## src/rtl/fft_frame_sequencer_pkg.sv

```systemverilog
// Shared constants and types for the FFT frame sequencer.
// Holds the FFT geometry, the fixed core latency, the cpu_if register map
// and the sequencer state encoding.
package fft_frame_sequencer_pkg;

    localparam int NO_STAGES    = 4;
    localparam int N_POINT_FFT  = 2 ** NO_STAGES;
    localparam int CORE_LATENCY = 10;

    localparam logic [31:0] CTRL_OFS   = 32'h0000_0000;
    localparam logic [31:0] STATUS_OFS = 32'h0000_0004;
    localparam logic [31:0] IN_OFS     = 32'h0000_0100;
    localparam logic [31:0] OUT_OFS    = 32'h0000_0200;

    localparam int CTRL_START_BIT    = 0;
    localparam int CTRL_CLR_DONE_BIT = 1;
    localparam int STATUS_ERR_BIT    = 2;

    typedef enum logic [1:0] {
        ST_IDLE    = 2'd0,
        ST_LAUNCH  = 2'd1,
        ST_WAIT    = 2'd2,
        ST_CAPTURE = 2'd3
    } state_t;

endpackage

```

## src/rtl/fft_frame_sequencer_sample_buffer.sv

```systemverilog
// N x SW sample register bank with a single-sample write port, a whole-frame
// bulk load port and a single-sample read mux. The full frame is also exposed
// flat, sample i at frame_o[i*SW +: SW].
// Ports:
//   clk_i, rst_n_i      clock, async active-low reset (clears all samples)
//   wr_en_i/idx/data    single-sample write
//   load_en_i/data      bulk frame load, has priority over the write port
//   rd_idx_i, rd_data_o combinational single-sample read
//   frame_o             flat view of the stored frame
module fft_frame_sequencer_sample_buffer #(
    parameter int N  = 16,
    parameter int SW = 16,
    parameter int IW = 4
) (
    input  logic            clk_i,
    input  logic            rst_n_i,
    input  logic            wr_en_i,
    input  logic [IW-1:0]   wr_idx_i,
    input  logic [SW-1:0]   wr_data_i,
    input  logic            load_en_i,
    input  logic [N*SW-1:0] load_data_i,
    input  logic [IW-1:0]   rd_idx_i,
    output logic [SW-1:0]   rd_data_o,
    output logic [N*SW-1:0] frame_o
);

    logic [N*SW-1:0] mem_q, mem_d;

    always_comb begin
        mem_d = mem_q;
        if (load_en_i) begin
            mem_d = load_data_i;
        end else if (wr_en_i) begin
            mem_d[int'(wr_idx_i)*SW +: SW] = wr_data_i;
        end
    end

    always_ff @(posedge clk_i or negedge rst_n_i) begin
        if (!rst_n_i) begin
            mem_q <= '0;
        end else begin
            mem_q <= mem_d;
        end
    end

    assign rd_data_o = mem_q[int'(rd_idx_i)*SW +: SW];
    assign frame_o   = mem_q;

endmodule

```

## src/rtl/fft_frame_sequencer.sv

```systemverilog
// CPU-facing sequencer for the 16-point FFT core. The CPU loads a frame into
// IN[], starts a pass, the core result is captured into OUT[] after the fixed
// core latency and completion is flagged in STATUS.done / irq_o.
// Ports:
//   clk_i, reset_n_i            clock, async active-low reset
//   cpu_if_*_i / cpu_if_*_o     register port; 1-cycle ack, registered read data
//   core_x_N_o, core_in_valid_o frame and launch pulse to the core
//   core_y_N_i                  core result frame
//   irq_o, error_o              STATUS.done and STATUS.err levels
//
// state      | meaning
// -----------+-------------------------------------------------
// ST_IDLE    | no frame in flight, IN[] writable
// ST_LAUNCH  | core_in_valid_o pulse, latency counter running
// ST_WAIT    | waiting for core result, counter counts down to 0
// ST_CAPTURE | core_y_N_i valid: load OUT[], set done
module fft_frame_sequencer
    import fft_frame_sequencer_pkg::*;
#(
    parameter int ADDR_WIDTH = 32,
    parameter int DATA_WIDTH = 32
) (
    input  logic                                  clk_i,
    input  logic                                  reset_n_i,
    input  logic                                  cpu_if_read_i,
    input  logic                                  cpu_if_write_i,
    input  logic [ADDR_WIDTH-1:0]                 cpu_if_address_i,
    input  logic [DATA_WIDTH-1:0]                 cpu_if_write_data_i,
    output logic [DATA_WIDTH-1:0]                 cpu_if_read_data_o,
    output logic                                  cpu_if_access_complete_o,
    output logic [N_POINT_FFT*(DATA_WIDTH/2)-1:0] core_x_N_o,
    output logic                                  core_in_valid_o,
    input  logic [N_POINT_FFT*(DATA_WIDTH/2)-1:0] core_y_N_i,
    output logic                                  irq_o,
    output logic                                  error_o
);

    localparam int SW = DATA_WIDTH / 2;
    localparam int IW = NO_STAGES;
    localparam int CW = $clog2(CORE_LATENCY);

    state_t                  state_q, state_d;
    logic [CW-1:0]           cnt_q, cnt_d;
    logic                    done_q, done_d;
    logic                    err_q, err_d;
    logic [DATA_WIDTH-1:0]   rdata_d;

    logic                    rd_req, wr_req, collide, busy, aligned;
    logic                    sel_ctrl, sel_status, sel_in, sel_out;
    logic                    start_req, start_ok, clr_req, err_clr;
    logic                    in_wr_req, in_wr_en, err_evt, out_load;
    logic [IW-1:0]           word_idx;
    logic [SW-1:0]           in_rd_data, out_rd_data;
    logic [N_POINT_FFT*SW-1:0] out_frame_unused;
    logic                    wdata_unused;

    // A simultaneous read and write is rejected as a whole: neither side acts.
    assign rd_req  = cpu_if_read_i & ~cpu_if_write_i;
    assign wr_req  = cpu_if_write_i & ~cpu_if_read_i;
    assign collide = cpu_if_read_i & cpu_if_write_i;
    assign busy    = (state_q != ST_IDLE);

    assign aligned    = (cpu_if_address_i[1:0] == 2'b00);
    assign word_idx   = cpu_if_address_i[IW+1:2];
    assign sel_ctrl   = (cpu_if_address_i == ADDR_WIDTH'(CTRL_OFS));
    assign sel_status = (cpu_if_address_i == ADDR_WIDTH'(STATUS_OFS));
    assign sel_in     = aligned &&
        ({cpu_if_address_i[ADDR_WIDTH-1:IW+2], {(IW+2){1'b0}}} == ADDR_WIDTH'(IN_OFS));
    assign sel_out    = aligned &&
        ({cpu_if_address_i[ADDR_WIDTH-1:IW+2], {(IW+2){1'b0}}} == ADDR_WIDTH'(OUT_OFS));

    assign start_req = wr_req & sel_ctrl & cpu_if_write_data_i[CTRL_START_BIT];
    assign clr_req   = wr_req & sel_ctrl & cpu_if_write_data_i[CTRL_CLR_DONE_BIT];
    assign err_clr   = wr_req & sel_status & cpu_if_write_data_i[STATUS_ERR_BIT];
    assign in_wr_req = wr_req & sel_in;

    // core_x_N_o comes straight from IN[], so IN[] is frozen while busy.
    assign start_ok = start_req & ~busy;
    assign in_wr_en = in_wr_req & ~busy;
    assign err_evt  = collide | (start_req & busy) | (in_wr_req & busy);

    assign wdata_unused = ^cpu_if_write_data_i[DATA_WIDTH-1:SW];

    always_comb begin
        state_d         = state_q;
        cnt_d           = cnt_q;
        core_in_valid_o = 1'b0;
        out_load        = 1'b0;
        case (state_q)
            ST_IDLE: begin
                if (start_ok) begin
                    state_d = ST_LAUNCH;
                    // Counting starts in LAUNCH so CAPTURE lands exactly
                    // CORE_LATENCY cycles after the launch pulse.
                    cnt_d   = CW'(CORE_LATENCY - 1);
                end
            end
            ST_LAUNCH: begin
                core_in_valid_o = 1'b1;
                cnt_d           = cnt_q - CW'(1);
                state_d         = ST_WAIT;
            end
            ST_WAIT: begin
                if (cnt_q == '0) begin
                    state_d = ST_CAPTURE;
                end else begin
                    cnt_d = cnt_q - CW'(1);
                end
            end
            ST_CAPTURE: begin
                out_load = 1'b1;
                state_d  = ST_IDLE;
            end
            default: state_d = ST_IDLE;
        endcase
    end

    always_comb begin
        done_d = done_q;
        if (clr_req)  done_d = 1'b0;
        if (out_load) done_d = 1'b1;
        if (start_ok) done_d = 1'b0;

        err_d = err_q;
        if (err_clr) err_d = 1'b0;
        if (err_evt) err_d = 1'b1;

        rdata_d = cpu_if_read_data_o;
        if (rd_req) begin
            rdata_d = '0;
            if (sel_status) begin
                rdata_d = {{(DATA_WIDTH-3){1'b0}}, err_q, done_q, busy};
            end else if (sel_in) begin
                rdata_d = {{(DATA_WIDTH-SW){1'b0}}, in_rd_data};
            end else if (sel_out) begin
                rdata_d = {{(DATA_WIDTH-SW){1'b0}}, out_rd_data};
            end
        end
    end

    always_ff @(posedge clk_i or negedge reset_n_i) begin
        if (!reset_n_i) begin
            state_q                  <= ST_IDLE;
            cnt_q                    <= '0;
            done_q                   <= 1'b0;
            err_q                    <= 1'b0;
            cpu_if_read_data_o       <= '0;
            cpu_if_access_complete_o <= 1'b0;
        end else begin
            state_q                  <= state_d;
            cnt_q                    <= cnt_d;
            done_q                   <= done_d;
            err_q                    <= err_d;
            cpu_if_read_data_o       <= rdata_d;
            cpu_if_access_complete_o <= cpu_if_read_i | cpu_if_write_i;
        end
    end

    assign irq_o   = done_q;
    assign error_o = err_q;

    fft_frame_sequencer_sample_buffer #(
        .N  (N_POINT_FFT),
        .SW (SW),
        .IW (IW)
    ) u_in_buf (
        .clk_i       (clk_i),
        .rst_n_i     (reset_n_i),
        .wr_en_i     (in_wr_en),
        .wr_idx_i    (word_idx),
        .wr_data_i   (cpu_if_write_data_i[SW-1:0]),
        .load_en_i   (1'b0),
        .load_data_i ('0),
        .rd_idx_i    (word_idx),
        .rd_data_o   (in_rd_data),
        .frame_o     (core_x_N_o)
    );

    fft_frame_sequencer_sample_buffer #(
        .N  (N_POINT_FFT),
        .SW (SW),
        .IW (IW)
    ) u_out_buf (
        .clk_i       (clk_i),
        .rst_n_i     (reset_n_i),
        .wr_en_i     (1'b0),
        .wr_idx_i    ('0),
        .wr_data_i   ('0),
        .load_en_i   (out_load),
        .load_data_i (core_y_N_i),
        .rd_idx_i    (word_idx),
        .rd_data_o   (out_rd_data),
        .frame_o     (out_frame_unused)
    );

endmodule

```

## config.mk

```make
export PLATFORM = ihp-sg13g2
export DESIGN_NAME = fft_frame_sequencer
export DESIGN_NICKNAME = d
export VERILOG_FILES = /design/src/rtl/fft_frame_sequencer_pkg.sv /design/src/rtl/fft_frame_sequencer_sample_buffer.sv /design/src/rtl/fft_frame_sequencer.sv
export SDC_FILE = /design/constraint.sdc
export NUM_CORES = 1
export LEC_CHECK = 0
export ABC_AREA = 0
export BUFFER_PORTS_ARGS = -buffer_cell sg13g2_buf_2
export CAP_MARGIN = 20
export CORE_ASPECT_RATIO = 0.7
export CORE_MARGIN = 20
export CORE_UTILIZATION = 61
export DETAILED_ROUTE_END_ITERATION = 10
export GPL_ROUTABILITY_DRIVEN = 1
export PLACE_DENSITY = 0.88
export SLEW_MARGIN = 0
export SYNTH_ARGS = -nofsm -noshare
export SYNTH_HDL_FRONTEND = slang
export SYNTH_HIERARCHICAL = 1
export SYNTH_SLANG_ARGS = --single-unit
export TNS_END_PERCENT = 1
```

## constraint.sdc

```tcl
create_clock -name clk_i -period 5.7 [get_ports clk_i]
set_clock_uncertainty 0.1 [all_clocks]
set_input_delay 0.285 -clock clk_i [delete_from_list [all_inputs] [get_ports clk_i]]
set_output_delay 0.285 -clock clk_i [all_outputs]
set_load 0.05 [all_outputs]
```

Word level (Yosys, flattened, before mapping)
Cells that the tools add are included.
{"block": "totals", "regBits": 553, "output_inout_bits": 292, "word_cells": 71}
{"block": "op_classes", "add_sub_neg": 2, "eq_ne": 9, "shift": 4, "mux": 17, "bitwise": 19, "n_reduce_logical": 12}
{"op": "256-bit by 9-bit variable part select with 16-bit output", "count": 2}
{"op": "256-bit bitwise mux", "count": 1}
{"op": "16-bit by 33-bit variable shift with 256-bit output (first input constant)", "count": 1}
{"op": "16-bit by 33-bit variable part select with 256-bit output", "count": 1}
{"op": "16-bit two-way mux", "count": 3}
{"op": "8-bit negation with 33-bit output", "count": 1}
{"op": "32-bit by 3-bit equality test with 1-bit output (second input constant)", "count": 1}
{"op": "32-bit logical NOT", "count": 1}
{"op": "26-bit by 3-bit equality test with 1-bit output (second input constant)", "count": 1}
{"op": "26-bit by 4-bit equality test with 1-bit output (second input constant)", "count": 1}
{"op": "1-bit AND", "count": 13}
{"op": "4-bit one-hot mux with 3 select lines", "count": 1}
{"op": "4-bit two-way mux", "count": 2}
{"op": "2-bit one-hot mux with 4 select lines", "count": 1}
{"op": "1-bit two-way mux", "count": 7}
{"op": "2-bit != test (second input constant)", "count": 3}
{"op": "3-bit nonzero test", "count": 2}
{"op": "2-bit equality test (second input constant)", "count": 2}
{"op": "2-bit logical NOT", "count": 2}
{"op": "4-bit logical NOT", "count": 1}
{"op": "2-bit two-way mux", "count": 2}
{"op": "2-bit nonzero test", "count": 2}
{"op": "4-bit by 1-bit subtractor with 4-bit output (second input constant)", "count": 1}
{"op": "1-bit NOT", "count": 3}
{"op": "5 further kinds", "count": 8}

Longest topological paths before layout
Gate-level depths: netlist of the first run.
{"block": "logic_depth", "ltp_word": 8, "depth_mapped": 13, "mapped_depth_nobuf": 8}

Cells and area by module
The synthesis of the first run kept the hierarchy.
{"module": "fft_frame_sequencer_sample_buffer at u_in_buf", "n_inst": 1, "cells_each": 1356, "area_per_inst_um2": 25211.7, "seq_area_each_um2": 12541.1}
{"module": "fft_frame_sequencer_sample_buffer at u_out_buf", "n_inst": 1, "cells_each": 1356, "area_per_inst_um2": 25195.4, "seq_area_each_um2": 12541.1}
{"module": "fft_frame_sequencer", "n_inst": 1, "cells_each": 178, "area_per_inst_um2": 2831.4, "seq_area_each_um2": 1224.7}

Least setup slack after synthesis of the first run
No wires, ideal clock.
{"block": "synth_timing", "kind": "input to register", "from": "input cpu_if_address_i[21]", "to": "register u_in_buf.mem_q[0], in the netlist u_in_buf/frame_o[0]", "arrival_ns": 1.899, "t_required_ns": 5.478, "path_slack_ns": 3.579, "path_stages": 13, "path_cell_list": "nor4_2 > nand3_1 > or3_1 > buf_4 > buf_16 > nor3_1 > nand2b_1 > buf_4 > nor3_1 > buf_2 > buf_8 > mux2_1 > mux2_1"}
{"block": "synth_via", "elab_chain_cells": 4}
{"element": "start: declaration", "line_no": "fft_frame_sequencer.sv:27", "text": "input logic [ADDR_WIDTH-1:0] cpu_if_address_i,"}
{"element": "26-bit by 3-bit equality test with 1-bit output", "line_no": "fft_frame_sequencer.sv:68", "text": "({cpu_if_address_i[ADDR_WIDTH-1:IW+2], {(IW+2){1'b0}}} == ADDR_WIDTH'(IN_OFS));"}
{"element": "1-bit logical AND", "line_no": "fft_frame_sequencer.sv:67", "text": "assign sel_in = aligned &&"}
{"element": "1-bit AND", "line_no": "fft_frame_sequencer.sv:75", "text": "assign in_wr_req = wr_req & sel_in;"}
{"element": "1-bit AND", "line_no": "fft_frame_sequencer.sv:79", "text": "assign in_wr_en = in_wr_req & ~busy;"}
{"element": "via in_wr_en", "line_no": "fft_frame_sequencer.sv:51", "text": "logic in_wr_req, in_wr_en, err_evt, out_load;"}
{"element": "end signal: assignment", "line_no": "fft_frame_sequencer_sample_buffer.sv:42", "text": "mem_q <= mem_d;"}
{"element": "end: declaration", "line_no": "fft_frame_sequencer_sample_buffer.sv:27", "text": "logic [N*SW-1:0] mem_q, mem_d;"}
The timed path passes the listed nets, and every way through them passes these cells.
A chain may end at the register's enable or synchronous reset.

Worst setup path in the final report of the first run
{"block": "layout_timing", "from": "input cpu_if_address_i[21]", "to": "register u_in_buf.mem_q[132], in the netlist u_in_buf/frame_o[132]"}
Same word-level chain as after synthesis.

==> results by group, run 1 <==
Status
  – Status: finished with violations
  – Violated checks: fanout limit

Clock tree
  – TritonCTS buffer count: 85
  – CTS resizes: 0
  – Clock tree sinks: 537
  – Worst-path clk slew: 0.02 ns
  – Worst-skew pair later-pin latency: 0.33 ns
  – CTS tree: built
  – CTS max path bufs: 3
  – CTS H-tree depth: 4
  – Clock root buffer: buf_16

Timing
  – Least-Margin Pin Slew: 1.12 ns
  – Final Hold Vio Count: 0
  – Unrepaired setup endpoints after global routing: no
  – Worst slew margin: 55.3%
  – Final Slew Violations: 0
  – Pins over their fanout limit: 1
  – Fin crit share: 55.6%
  – Fmax: 316 MHz
  – Final setup vio count: 0
  – Minimum clock period: 3.17 ns
  – Final TNS setup: 0 ns

Final layout
  – Layout cell share with drive strength beyond 1: 19.0%
  – Register area: 26300 um^2
  – Fill cell count: 3241
  – Layout net count: 4276
  – Fin area: 64400 um^2
  – Syn-to-layout area delta: 21.0%
  – Multi-input logic area: 22000 um^2
  – # diodes: 0

Worst setup path
  – Setup crit end kind: register
  – Worst-path maximum fanout: 8
  – Crit path kind: input port to register
  – Startpoint types: input port
  – Worst r2r dst: u_out_buf/frame_o[247]$_DFFE_PN0P_
  – Crit path launch: cpu_if_address_i[21]
  – Worst reg-to-reg path cell count: 13
  – Req. time, crit path: 5.79 ns
  – R2R Path Start: state_q[0]$_DFFE_PN0P_
  – FF-to-FF setup slack: 2.81 ns
  – Worst Setup EP: u_in_buf/frame_o[132]$_DFFE_PN0P_
  – CP arrival: 3.26 ns

Worst hold path
  – Hold Crit Class: input port to register

Logic synthesis
  – Distinct cell type count after synthesis: 33
  – Mapped Cells: 2890
  – Ys Warns: 5
  – Flops & latches, synth: 537
  – Leading post-synthesis cells by cell area: dfrbpq_1 (49%), a22oi_1 (9.6%), mux4_1 (9.2%), o21ai_1 (6.3%), nand2_1 (5.4%)
  – Syn avg cell area: 18.4 um^2
  – Post-synth top cells: dfrbpq_1 (537), a22oi_1 (470), nand2_1 (394)
  – Synth Flop Type: dfrbpq_1
  – Cell Area, Synth: 53300 um^2
  – Yosys top cell area share: 49.4%
  – Sequential-to-total area share from yosys stat: 49.4%
  – Largest area contributor in the netlist: dfrbpq_1
  – Cell with the most instances after synthesis: dfrbpq_1

Drt
  – Metal3 wire len: 73800 um
  – Metal2 wire length: 73300 um
  – Initial DRC count: 3349
  – Wirelength per Cell: 42.5 um
  – Residual DRC: 0
  – Total wire length: 168000 um
  – Drt via density: 7.23
  – Vias: 28700
  – First-pass iteration count of the detailed router: 7
  – Top sig layer: Metal5
  – Metal4 wire length: 19700 um
  – Final ANT Viol Nets: 0

GRT
  – First-pass GRT wire length: 233000 um
  – GRT Util Overall: 18.5%
  – Largest net degree at the start of global routing: 261
  – Vias in the first global route: 26800
  – GRT overflow: 0
  – Initial antenna violation count: 0

Power and ir drop
  – PD cells: 172 nW/um^2
  – Switching Share: 21.6%
  – Seq pwr share: 53.2%
  – Max VDD drop: 2660 uV
  – Logic pwr share: 13.3%
  – Internal cell power: 0.00871 W
  – Leakage: 1840 nW
  – P_sw: 0.00240 W
  – Clock Power Share: 33.5%

Floorplan
  – # rows: 64
  – Top Ports: 616
  – Die width: 393 um
  – Well tap count: 0
  – Starting Density: 62.4%
  – Core ar.: 85300 um^2
  – DIE HEIGHT: 287 um
  – Die area: 113000 um^2

Flow run
  – Max_cap viols: 0

Placed design
  – Port Buffers: 583
  – Routability cong.: 0.592
  – Post-DP HPWL: 130000 um
  – Post-DP Area: 59900 um^2
-- stage by stage --
stage	power, W	util, %	setup WS (ns)	hold slack, ns	instances
6_report	0.0111	75.5	2.53	0.0564	3964
5_1_grt	0.0113	75.5	2.48	0.00484	3964
4_1_cts	0.0110	75.5	2.69	0.00382	3962
3_5_place_dp	0.00731	70.2	2.36	0.177	3861
3_3_place_gp	0.00725	70.2	2.46	0.170	3861
2_1_floorplan	0.00679	-	3.58	0.160	3236
-- sequential cells by signal, summed over array words and instances (netlist names) --
register / flops
u_in_buf/frame_o: 256
u_out_buf/frame_o: 256
cpu_if_read_data_o: 16
cnt_q: 4
state_q: 2
cpu_if_access_complete_o: 1
error_o: 1
irq_o: 1
-- power by group through the flow --
stage	Combinational, W	Sequential, W	Clock (W)
2_1_floorplan	0.000684	0.00611	0
3_3_place_gp	0.00134	0.00591	0
3_5_place_dp	0.00138	0.00593	0
4_1_cts	0.00141	0.00590	0.00369
5_1_grt	0.00155	0.00594	0.00383
6_report	0.00147	0.00591	0.00373
-- per-layer routing --
layer	up-vias	global-route usage, %
Metal1	12700	-
Metal4	128	3.33
Metal3	2327	29.6
Metal2	13500	42.5
Metal5	-	0.243
-- cell usage in the layout, fill, tap and decap left out, drive strengths merged --
| cell | instances |
|---|---|
| inv | 269 |
| dlygate4sd3 | 4 |
| nand2 | 394 |
| or4 | 3 |
| a21o | 61 |
| and3 | 2 |
| mux4 | 128 |
| nor3 | 35 |
| nand4 | 2 |
| a22oi | 470 |
| or3 | 3 |
| nor4 | 21 |
| a21oi | 45 |
| a221oi | 1 |
| o21ai | 370 |
| nor2b | 12 |
| buf | 1012 |
| dfrbpq | 537 |
| nor2 | 88 |
| or2 | 5 |
| nand2b | 12 |
| and2 | 4 |
| nand3b | 5 |
| mux2 | 128 |
| tielo | 347 |
| nand3 | 6 |
-- worst min-delay path by stage --
stage / slack [ns] / from / cells after the start / end
floorplan: 0.16 / u_out_buf/frame_o[192]$_DFFE_PN0P_ / 2 / u_out_buf/frame_o[192]$_DFFE_PN0P_
global placement: 0.17 / u_out_buf/frame_o[195]$_DFFE_PN0P_ / 2 / u_out_buf/frame_o[195]$_DFFE_PN0P_
detailed placement: 0.18 / u_out_buf/frame_o[227]$_DFFE_PN0P_ / 2 / u_out_buf/frame_o[227]$_DFFE_PN0P_
CTS: 0.004 / core_y_N_i[204] / 3 / u_out_buf/frame_o[204]$_DFFE_PN0P_
global route: 0.005 / core_y_N_i[2] / 2 / u_out_buf/frame_o[2]$_DFFE_PN0P_
finish: 0.06 / core_y_N_i[5] / 2 / u_out_buf/frame_o[5]$_DFFE_PN0P_
-- kinds of logic after synthesis --
| family | share of synthesized area, % |
|---|---|
| buffers and inverters | 9.38 |
| and+or+nand+nor | 9.46 |
| AOI/OAI and AO/OA | 18.2 |
| other | 0.0136 |
| muxes | 13.5 |
| DFF | 49.4 |
-- critical path, stage by stage --
cell     delay, ns
buf_2         0.06
nor4_2        0.14
nand3_1       0.35
or3_1         0.29
nor3_1        0.47
nand2_1       0.48
nor2_1        0.36
a21o_1        0.25
buf_1         0.17
buf_1         0.28
o21ai_1       0.12
-- cell type report --
cell class	count	area share, %
clock buffer	98	6.90
clock inverter	1	0.00845
inverter	268	2.26
multi-input combinational	1795	34.1
sequential	537	40.8
tie	347	3.91
timing repair buffer	918	12.0
-- timing repair --
action,in CTS,in global routing
hold buffers,2,2
hold endpoints to repair,2,2
endpoints found under the setup margin,0,0
setup buffers,0,0
Power figures use the tool's default switching activity.
==> inputs of run 2 (changes only) <==
--- a/config.mk
+++ b/config.mk
@@ -10,10 +10,10 @@
 export CAP_MARGIN = 20
 export CORE_ASPECT_RATIO = 0.7
 export CORE_MARGIN = 20
-export CORE_UTILIZATION = 61
+export CORE_UTILIZATION = 57
 export DETAILED_ROUTE_END_ITERATION = 10
 export GPL_ROUTABILITY_DRIVEN = 1
-export PLACE_DENSITY = 0.88
+export PLACE_DENSITY = 0.83
 export SLEW_MARGIN = 0
 export SYNTH_ARGS = -nofsm -noshare
 export SYNTH_HDL_FRONTEND = slang
==> constraint.sdc (replaced) <==
create_clock -name clk_i -period 3.1 [get_ports clk_i]
set_clock_uncertainty 0.1 [all_clocks]
set_input_delay 0.155 -clock clk_i [delete_from_list [all_inputs] [get_ports clk_i]]
set_output_delay 0.155 -clock clk_i [all_outputs]
set_load 0.05 [all_outputs]
==> results by group, run 2 (synthesized netlist as in run 1, its figures left out) <==
Status
  – Status: finished with violations (unchanged)
  – Violated checks: fanout limit (unchanged)

Final layout
  – # diodes: 0 (unchanged)
  – Layout cell share with drive strength beyond 1: 18.4% (was 19.0%)
  – Commonest non-fill, non-tap cell in the layout: buf_2 (unchanged)
  – Final cell count without fillers: 4217 (was 3964)
  – Layout net count: 4529 (was 4276)
  – Commonest non-fill, non-tap cells in the layout: buf_2 (603), dfrbpq_1 (537), a22oi_1 (470), nand2_1 (394), o21ai_1 (370) (was buf_2 (585), dfrbpq_1 (537), a22oi_1 (470), nand2_1 (394), o21ai_1 (370))
  – Fill cell count: 3450 (was 3241)
  – Core Util, Final: 75.3% (was 75.5%)
  – Syn-to-layout area delta: 28.6% (was 21.0%)

Worst setup path
  – CP Depth: 12 (was 11)
  – Worst r2r dst: u_in_buf/frame_o[191]$_DFFE_PN0P_ (was u_out_buf/frame_o[247]$_DFFE_PN0P_)
  – R2R Path Start: state_q[0]$_DFFE_PN0P_ (unchanged)
  – Setup crit end kind: register (unchanged)
  – Crit path launch: cpu_if_address_i[21] (unchanged)
  – FF-to-FF setup slack: 0.71 ns (was 2.81 ns)
  – Top delay family on crit path: simple AND/OR/NAND/NOR gates (unchanged)
  – Crit path kind: input port to register (unchanged)
  – CP max-delay cell: nand3_1 (was nand2_1)
  – CP arrival: 2.75 ns (was 3.26 ns)
  – Buf/Inv on CP: 4 (was 3)
  – Worst-path maximum fanout: 8 (unchanged)
  – Worst Setup EP: u_in_buf/frame_o[191]$_DFFE_PN0P_ (was u_in_buf/frame_o[132]$_DFFE_PN0P_)
  – Slowest stage delay, CP: 0.35 ns (was 0.48 ns)
  – Req. time, crit path: 3.20 ns (was 5.79 ns)
  – Most frequent CP cell: buf_1 (unchanged)
  – Worst reg-to-reg path cell count: 10 (was 13)
  – CP cell instances: buf_2, nor4_2, nand3_1, or3_1, nor3_1, buf_1, nand2_1, buf_1, nor2_1, a21o_1, buf_1, mux2_1 (was buf_2, nor4_2, nand3_1, or3_1, nor3_1, nand2_1, nor2_1, a21o_1, buf_1, buf_1, o21ai_1)
  – Startpoint types: input port (unchanged)

Clock tree
  – Worst-skew pair later-pin latency: 0.33 ns (about the same)
  – CTS max path bufs: 3 (unchanged)
  – CTS H-tree depth: 4 (unchanged)
  – TritonCTS buffer count: 85 (unchanged)
  – Worst-path clk slew: 0.02 ns (about the same)
  – Clock tree sinks: 537 (unchanged)
  – CTS resizes: 0 (unchanged)
  – Clock root buffer: buf_16 (unchanged)
  – CTS tree: built (unchanged)

Timing
  – Final setup vio count: 0 (unchanged)
  – Unrepaired setup endpoints after global routing: no (unchanged)
  – Final TNS setup: 0 ns (unchanged)
  – Fin crit share: 85.4%
  – Least-Margin Pin Slew: 1.14 ns (was 1.12 ns)
  – Minimum clock period: 2.65 ns
  – Final Slew Violations: 0 (unchanged)
  – Worst slew margin: 54.7% (was 55.3%)
  – Hold Slack: 0.0477 ns (was 0.0564 ns)
  – Pins over their fanout limit: 1 (unchanged)
  – Fmax: 378 MHz
  – Final Hold Vio Count: 0 (unchanged)
  – Slack of the critical path: 0.452 ns (was 2.53 ns)

Floorplan
  – Core ar.: 91000 um^2 (was 85300 um^2)
  – Die area: 120000 um^2 (was 113000 um^2)
  – DIE HEIGHT: 296 um (was 287 um)
  – # rows: 66 (was 64)
  – Die width: 405 um (was 393 um)
  – Well tap count: 0 (unchanged)
  – Top Ports: 616 (unchanged)
  – Starting Density: 58.5% (was 62.4%)

Placed design
  – Post-DP HPWL: 130000 um (about the same)
  – Routability cong.: 0.593 (was 0.592)
  – Dpl cells: 3875 (was 3861)
  – Port Buffers: 583 (unchanged)
  – Pre-CTS WS: 0.303 ns (was 2.36 ns)

Worst hold path
  – Hold Crit Depth: 4 (was 2)
  – Hold Crit Class: input port to register (unchanged)
  – Hold Path Origin: core_y_N_i[177] (was core_y_N_i[5])

GRT
  – GRT overflow: 0 (unchanged)
  – Largest net degree at the start of global routing: 261 (unchanged)
  – Initial antenna violation count: 0 (unchanged)
  – Vias in the first global route: 28300 (was 26800)
  – GRT Util Overall: 18.6% (was 18.5%)
  – First-pass GRT wire length: 249000 um (was 233000 um)

Flow run
  – Max_cap viols: 0 (unchanged)

Drt
  – Total wire length: 180000 um (was 168000 um)
  – Wirelength per Cell: 42.7 um (was 42.5 um)
  – Drt via density: 7.20 (was 7.23)
  – First-pass iteration count of the detailed router: 5 (was 7)
  – Vias: 30300 (was 28700)
  – Initial DRC count: 4202 (was 3349)
  – Residual DRC: 0 (unchanged)
  – Final ANT Viol Nets: 0 (unchanged)

Power and ir drop
  – Max VDD drop: 8470 uV (was 2660 uV)
  – Leakage: 2030 nW (was 1840 nW)
  – PD cells: 303 nW/um^2 (was 172 nW/um^2)
-- run 2: through the flow --
step	power, W	instance area (um^2)
after global placement	0.0134	60100
after global routing	0.0211	68500
after detailed placement	0.0134	60100
after floorplan	0.0125	55800
final	0.0208	68500
after CTS	0.0204	68500
-- run 2: area by class of cell --
type / count / area (um^2) / share of cell area [%]
clock buffer: 98 / 4450 / 6.49
inverter: 268 / 1460 / 2.13
timing repair buffer: 1171 / 11800 / 17.3
clock inverter: 1 / 5.44 / 0.00795
multi-input combinational: 1795 / 22000 / 32.0
tie: 347 / 2520 / 3.68
sequential: 537 / 26300 / 38.4
-- run 2: worst min-delay path by stage --
| stage | endpoint | slack, ns |
|---|---|---|
| finish | u_out_buf/frame_o[177]$_DFFE_PN0P_ | 0.05 |
| global route | u_in_buf/frame_o[198]$_DFFE_PN0P_ | 0.004 |
| CTS | u_out_buf/frame_o[27]$_DFFE_PN0P_ | 0.003 |
| detailed placement | u_out_buf/frame_o[197]$_DFFE_PN0P_ | 0.18 |
| global placement | u_out_buf/frame_o[194]$_DFFE_PN0P_ | 0.17 |
| floorplan | cnt_q[0]$_DFFE_PN0P_ | 0.15 |
-- run 2: worst reg2reg max path: stages, from the launching register on --
cell	delay, ns
dfrbpq_1	0.23
nor2_1	0.22
nand2_1	0.10
nor3_1	0.21
buf_1	0.20
nand2_1	0.07
buf_1	0.17
nor2_1	0.31
a21o_1	0.23
buf_1	0.22
mux2_1	0.21
-- run 2: where the power goes --
group | switching (W) | internal [W]
clock network | 0.00235 | 0.00459
logic | 0.00176 | 0.00115
registers | 0.000479 | 0.0104
-- run 2: per-layer routing --
metal   track usage [%]  up-vias  wire (um)  share of wire, %
Metal5            0.129        -       1660              0.92
Metal4             3.72      199      23200                13
Metal3             29.3     2721      77100                43
Metal2             43.0    14200      78000                43
Metal1                -    13200          -                 -
-- run 2: repair_timing --
item,in CTS,in global routing
setup buffers,0,0
hold endpoints to repair,242,0
hold buffers,243,0
==> inputs of run 3 (changes only) <==
--- a/config.mk
+++ b/config.mk
@@ -14,6 +14,7 @@
 export DETAILED_ROUTE_END_ITERATION = 10
 export GPL_ROUTABILITY_DRIVEN = 1
 export PLACE_DENSITY = 0.83
+export REMOVE_ABC_BUFFERS = 1
 export SLEW_MARGIN = 0
 export SYNTH_ARGS = -nofsm -noshare
 export SYNTH_HDL_FRONTEND = slang
==> results by group, run 3 (synthesized netlist as in run 1, its figures left out) <==
Floorplan
  – Starting Density: 58.5% (unchanged)
  – Core ar.: 91000 um^2 (unchanged)
  – Well tap count: 0 (unchanged)
  – Die area: 120000 um^2 (unchanged)
  – Die width: 405 um (unchanged)
  – DIE HEIGHT: 296 um (unchanged)
  – Top Ports: 616 (unchanged)
  – # rows: 66 (unchanged)

Worst setup path
  – Buf/Inv on CP: 2 (was 4)
  – Startpoint types: input port (unchanged)
  – Slowest stage delay, CP: 0.40 ns (was 0.35 ns)
  – Worst-path maximum fanout: 8 (unchanged)
  – CP cell instances: buf_2, nor4_1, nand2_1, or3_1, nor3_1, nand2b_1, nor2_1, a21oi_1, buf_1, mux2_1 (was buf_2, nor4_2, nand3_1, or3_1, nor3_1, buf_1, nand2_1, buf_1, nor2_1, a21o_1, buf_1, mux2_1)
  – Top delay family on crit path: simple AND/OR/NAND/NOR gates (unchanged)
  – CP max-delay cell: nor3_1 (was nand3_1)
  – Setup crit end kind: register (unchanged)
  – Crit path kind: input port to register (unchanged)
  – Req. time, crit path: 3.21 ns (was 3.20 ns)
  – CP arrival: 2.87 ns (was 2.75 ns)

Final layout
  – Syn-to-layout area delta: 28.5% (was 28.6%)
  – Fin area: 68400 um^2 (was 68500 um^2)
  – Multi-input logic area: 22000 um^2 (unchanged)
  – Commonest non-fill, non-tap cells in the layout: buf_2 (599), dfrbpq_1 (537), a22oi_1 (470), nand2_1 (394), o21ai_1 (370) (was buf_2 (603), dfrbpq_1 (537), a22oi_1 (470), nand2_1 (394), o21ai_1 (370))
  – Final cell count without fillers: 4214 (was 4217)
  – Register area: 26300 um^2 (unchanged)
  – Commonest non-fill, non-tap cell in the layout: buf_2 (unchanged)
  – # diodes: 0 (unchanged)
  – Layout cell share with drive strength beyond 1: 18.4% (about the same)
  – Layout net count: 4526 (was 4529)
  – Core Util, Final: 75.2% (was 75.3%)
  – Fill cell count: 3481 (was 3450)

Power and ir drop
  – Switching Share: 22.3% (was 22.1%)
  – Seq pwr share: 52.6% (about the same)
  – Logic pwr share: 14.1% (was 14.0%)
  – Internal cell power: 0.0162 W (about the same)
  – Max VDD drop: 8250 uV (was 8470 uV)
  – P_sw: 0.00464 W (was 0.00459 W)
  – PD cells: 304 nW/um^2 (was 303 nW/um^2)
  – Leakage: 2020 nW (was 2030 nW)
  – Final Total Pwr: 0.0208 W (about the same)
  – Clock Power Share: 33.3% (was 33.4%)

GRT
  – Largest net degree at the start of global routing: 261 (unchanged)
  – First-pass GRT wire length: 258000 um (was 249000 um)
  – Vias in the first global route: 28800 (was 28300)
  – Initial antenna violation count: 0 (unchanged)
  – GRT overflow: 0 (unchanged)
  – GRT Util Overall: 19.4% (was 18.6%)

Timing
  – Pins over their fanout limit: 1 (unchanged)
  – Least-Margin Pin Slew: 1.11 ns (was 1.14 ns)
  – Final Hold Vio Count: 0 (unchanged)
  – Final TNS setup: 0 ns (unchanged)
  – Final setup vio count: 0 (unchanged)
  – Minimum clock period: 2.76 ns (was 2.65 ns)
  – Fmax: 362 MHz (was 378 MHz)
  – Worst slew margin: 55.9% (was 54.7%)
  – Final Slew Violations: 0 (unchanged)
  – Unrepaired setup endpoints after global routing: no (unchanged)
  – Fin crit share: 89.1% (was 85.4%)

Drt
  – Final ANT Viol Nets: 0 (unchanged)
  – Total wire length: 187000 um (was 180000 um)
  – Wirelength per Cell: 44.4 um (was 42.7 um)
  – Drt via density: 7.32 (was 7.20)
  – Residual DRC: 0 (unchanged)
  – Initial DRC count: 4575 (was 4202)
  – First-pass iteration count of the detailed router: 5 (unchanged)
  – Vias: 30800 (was 30300)

Flow run
  – Max_cap viols: 0 (unchanged)

Clock tree
  – CTS tree: built (unchanged)
  – Worst-skew pair later-pin latency: 0.34 ns (was 0.33 ns)
  – Clock tree sinks: 537 (unchanged)
  – Clock root buffer: buf_16 (unchanged)
  – CTS resizes: 0 (unchanged)
  – # hold bufs at CTS: 232 (was 243)
  – Worst-path clk slew: 0.02 ns (about the same)
  – Post-CTS Setup Inserts: 0 (unchanged)
  – TritonCTS buffer count: 85 (unchanged)
  – CTS H-tree depth: 4 (unchanged)
  – CTS max path bufs: 3 (unchanged)

Placed design
  – Post-DP Area: 60200 um^2 (was 60100 um^2)
  – Post-DP HPWL: 134000 um (was 130000 um)
  – Dpl cells: 3882 (was 3875)
  – Routability cong.: 0.581 (was 0.593)
  – Port Buffers: 583 (unchanged)

Status
  – Status: finished with violations (unchanged)
  – Violated checks: fanout limit (unchanged)

Worst hold path
  – Hold Crit Class: input port to register (unchanged)
run 3: cell count changes in the layout (fill, tap and decap cells not counted), sizes merged:
| cell | delta |
|---|---|
| dlygate4sd3 | -10 |
| buf | +7 |
run 3: through the flow:
step	setup slack [ns]	hold slack, ns
5_1_grt	0.348	0.000361
6_report	0.337	0.0514
2_1_floorplan	-5.38	0.152
3_3_place_gp	0.311	0.169
3_5_place_dp	0.252	0.175
4_1_cts	0.574	0.00185
run 3: worst register-to-register path, stage delays in order, from the launching register on:
cell and delay (ns):
dfrbpq_1 0.22, nor2_1 0.20, nand2_1 0.09, nor3_1 0.35, nand2b_1 0.39, nor2_1 0.22, a21oi_1 0.39, buf_1 0.28
mux2_1 0.19
run 3: routing by layer:
metal   global-route usage, %  routed length [um]  vias up
Metal3                   28.3               75400     3037
Metal2                   45.5               80200    14400
Metal5                  0.312                1710        -
Metal1                      -                   -    13200
Metal4                   5.62               29800      148
run 3: layout make-up:
class | count | share of cell area [%]
Sequential cell | 537 | 38.4
Multi-Input combinational cell | 1795 | 32.1
Timing Repair Buffer | 1168 | 17.2
Clock buffer | 98 | 6.50
Tie cell | 347 | 3.68
Inverter | 268 | 2.13
Clock inverter | 1 | 0.00795
run 3: worst paths after layout:
check / from / slack [ns] / cells past startpoint / end
min: cpu_if_write_data_i[2] / 0.05 / 3 / u_in_buf/frame_o[194]$_DFFE_PN0P_
max reg2reg: state_q[0]$_DFFE_PN0P_ / 0.55 / 8 / u_in_buf/frame_o[57]$_DFFE_PN0P_
max: cpu_if_address_i[28] / 0.34 / 10 / u_in_buf/frame_o[57]$_DFFE_PN0P_
min in group asynchronous: reset_n_i / 0.38 / 2 / u_in_buf/frame_o[124]$_DFFE_PN0P_
max in group asynchronous: reset_n_i / 1.39 / 7 / u_out_buf/frame_o[37]$_DFFE_PN0P_
min reg2reg: u_out_buf/frame_o[233]$_DFFE_PN0P_ / 0.19 / 2 / u_out_buf/frame_o[233]$_DFFE_PN0P_
run 3: power by group through the flow:
stage          clock network, W  logic, W  registers [W]
6_report                0.00693   0.00293         0.0109
5_1_grt                 0.00710   0.00307         0.0110
4_1_cts                 0.00679   0.00275         0.0109
3_5_place_dp                  0   0.00254         0.0109
3_3_place_gp                  0   0.00248         0.0109
2_1_floorplan                 0   0.00109         0.0112
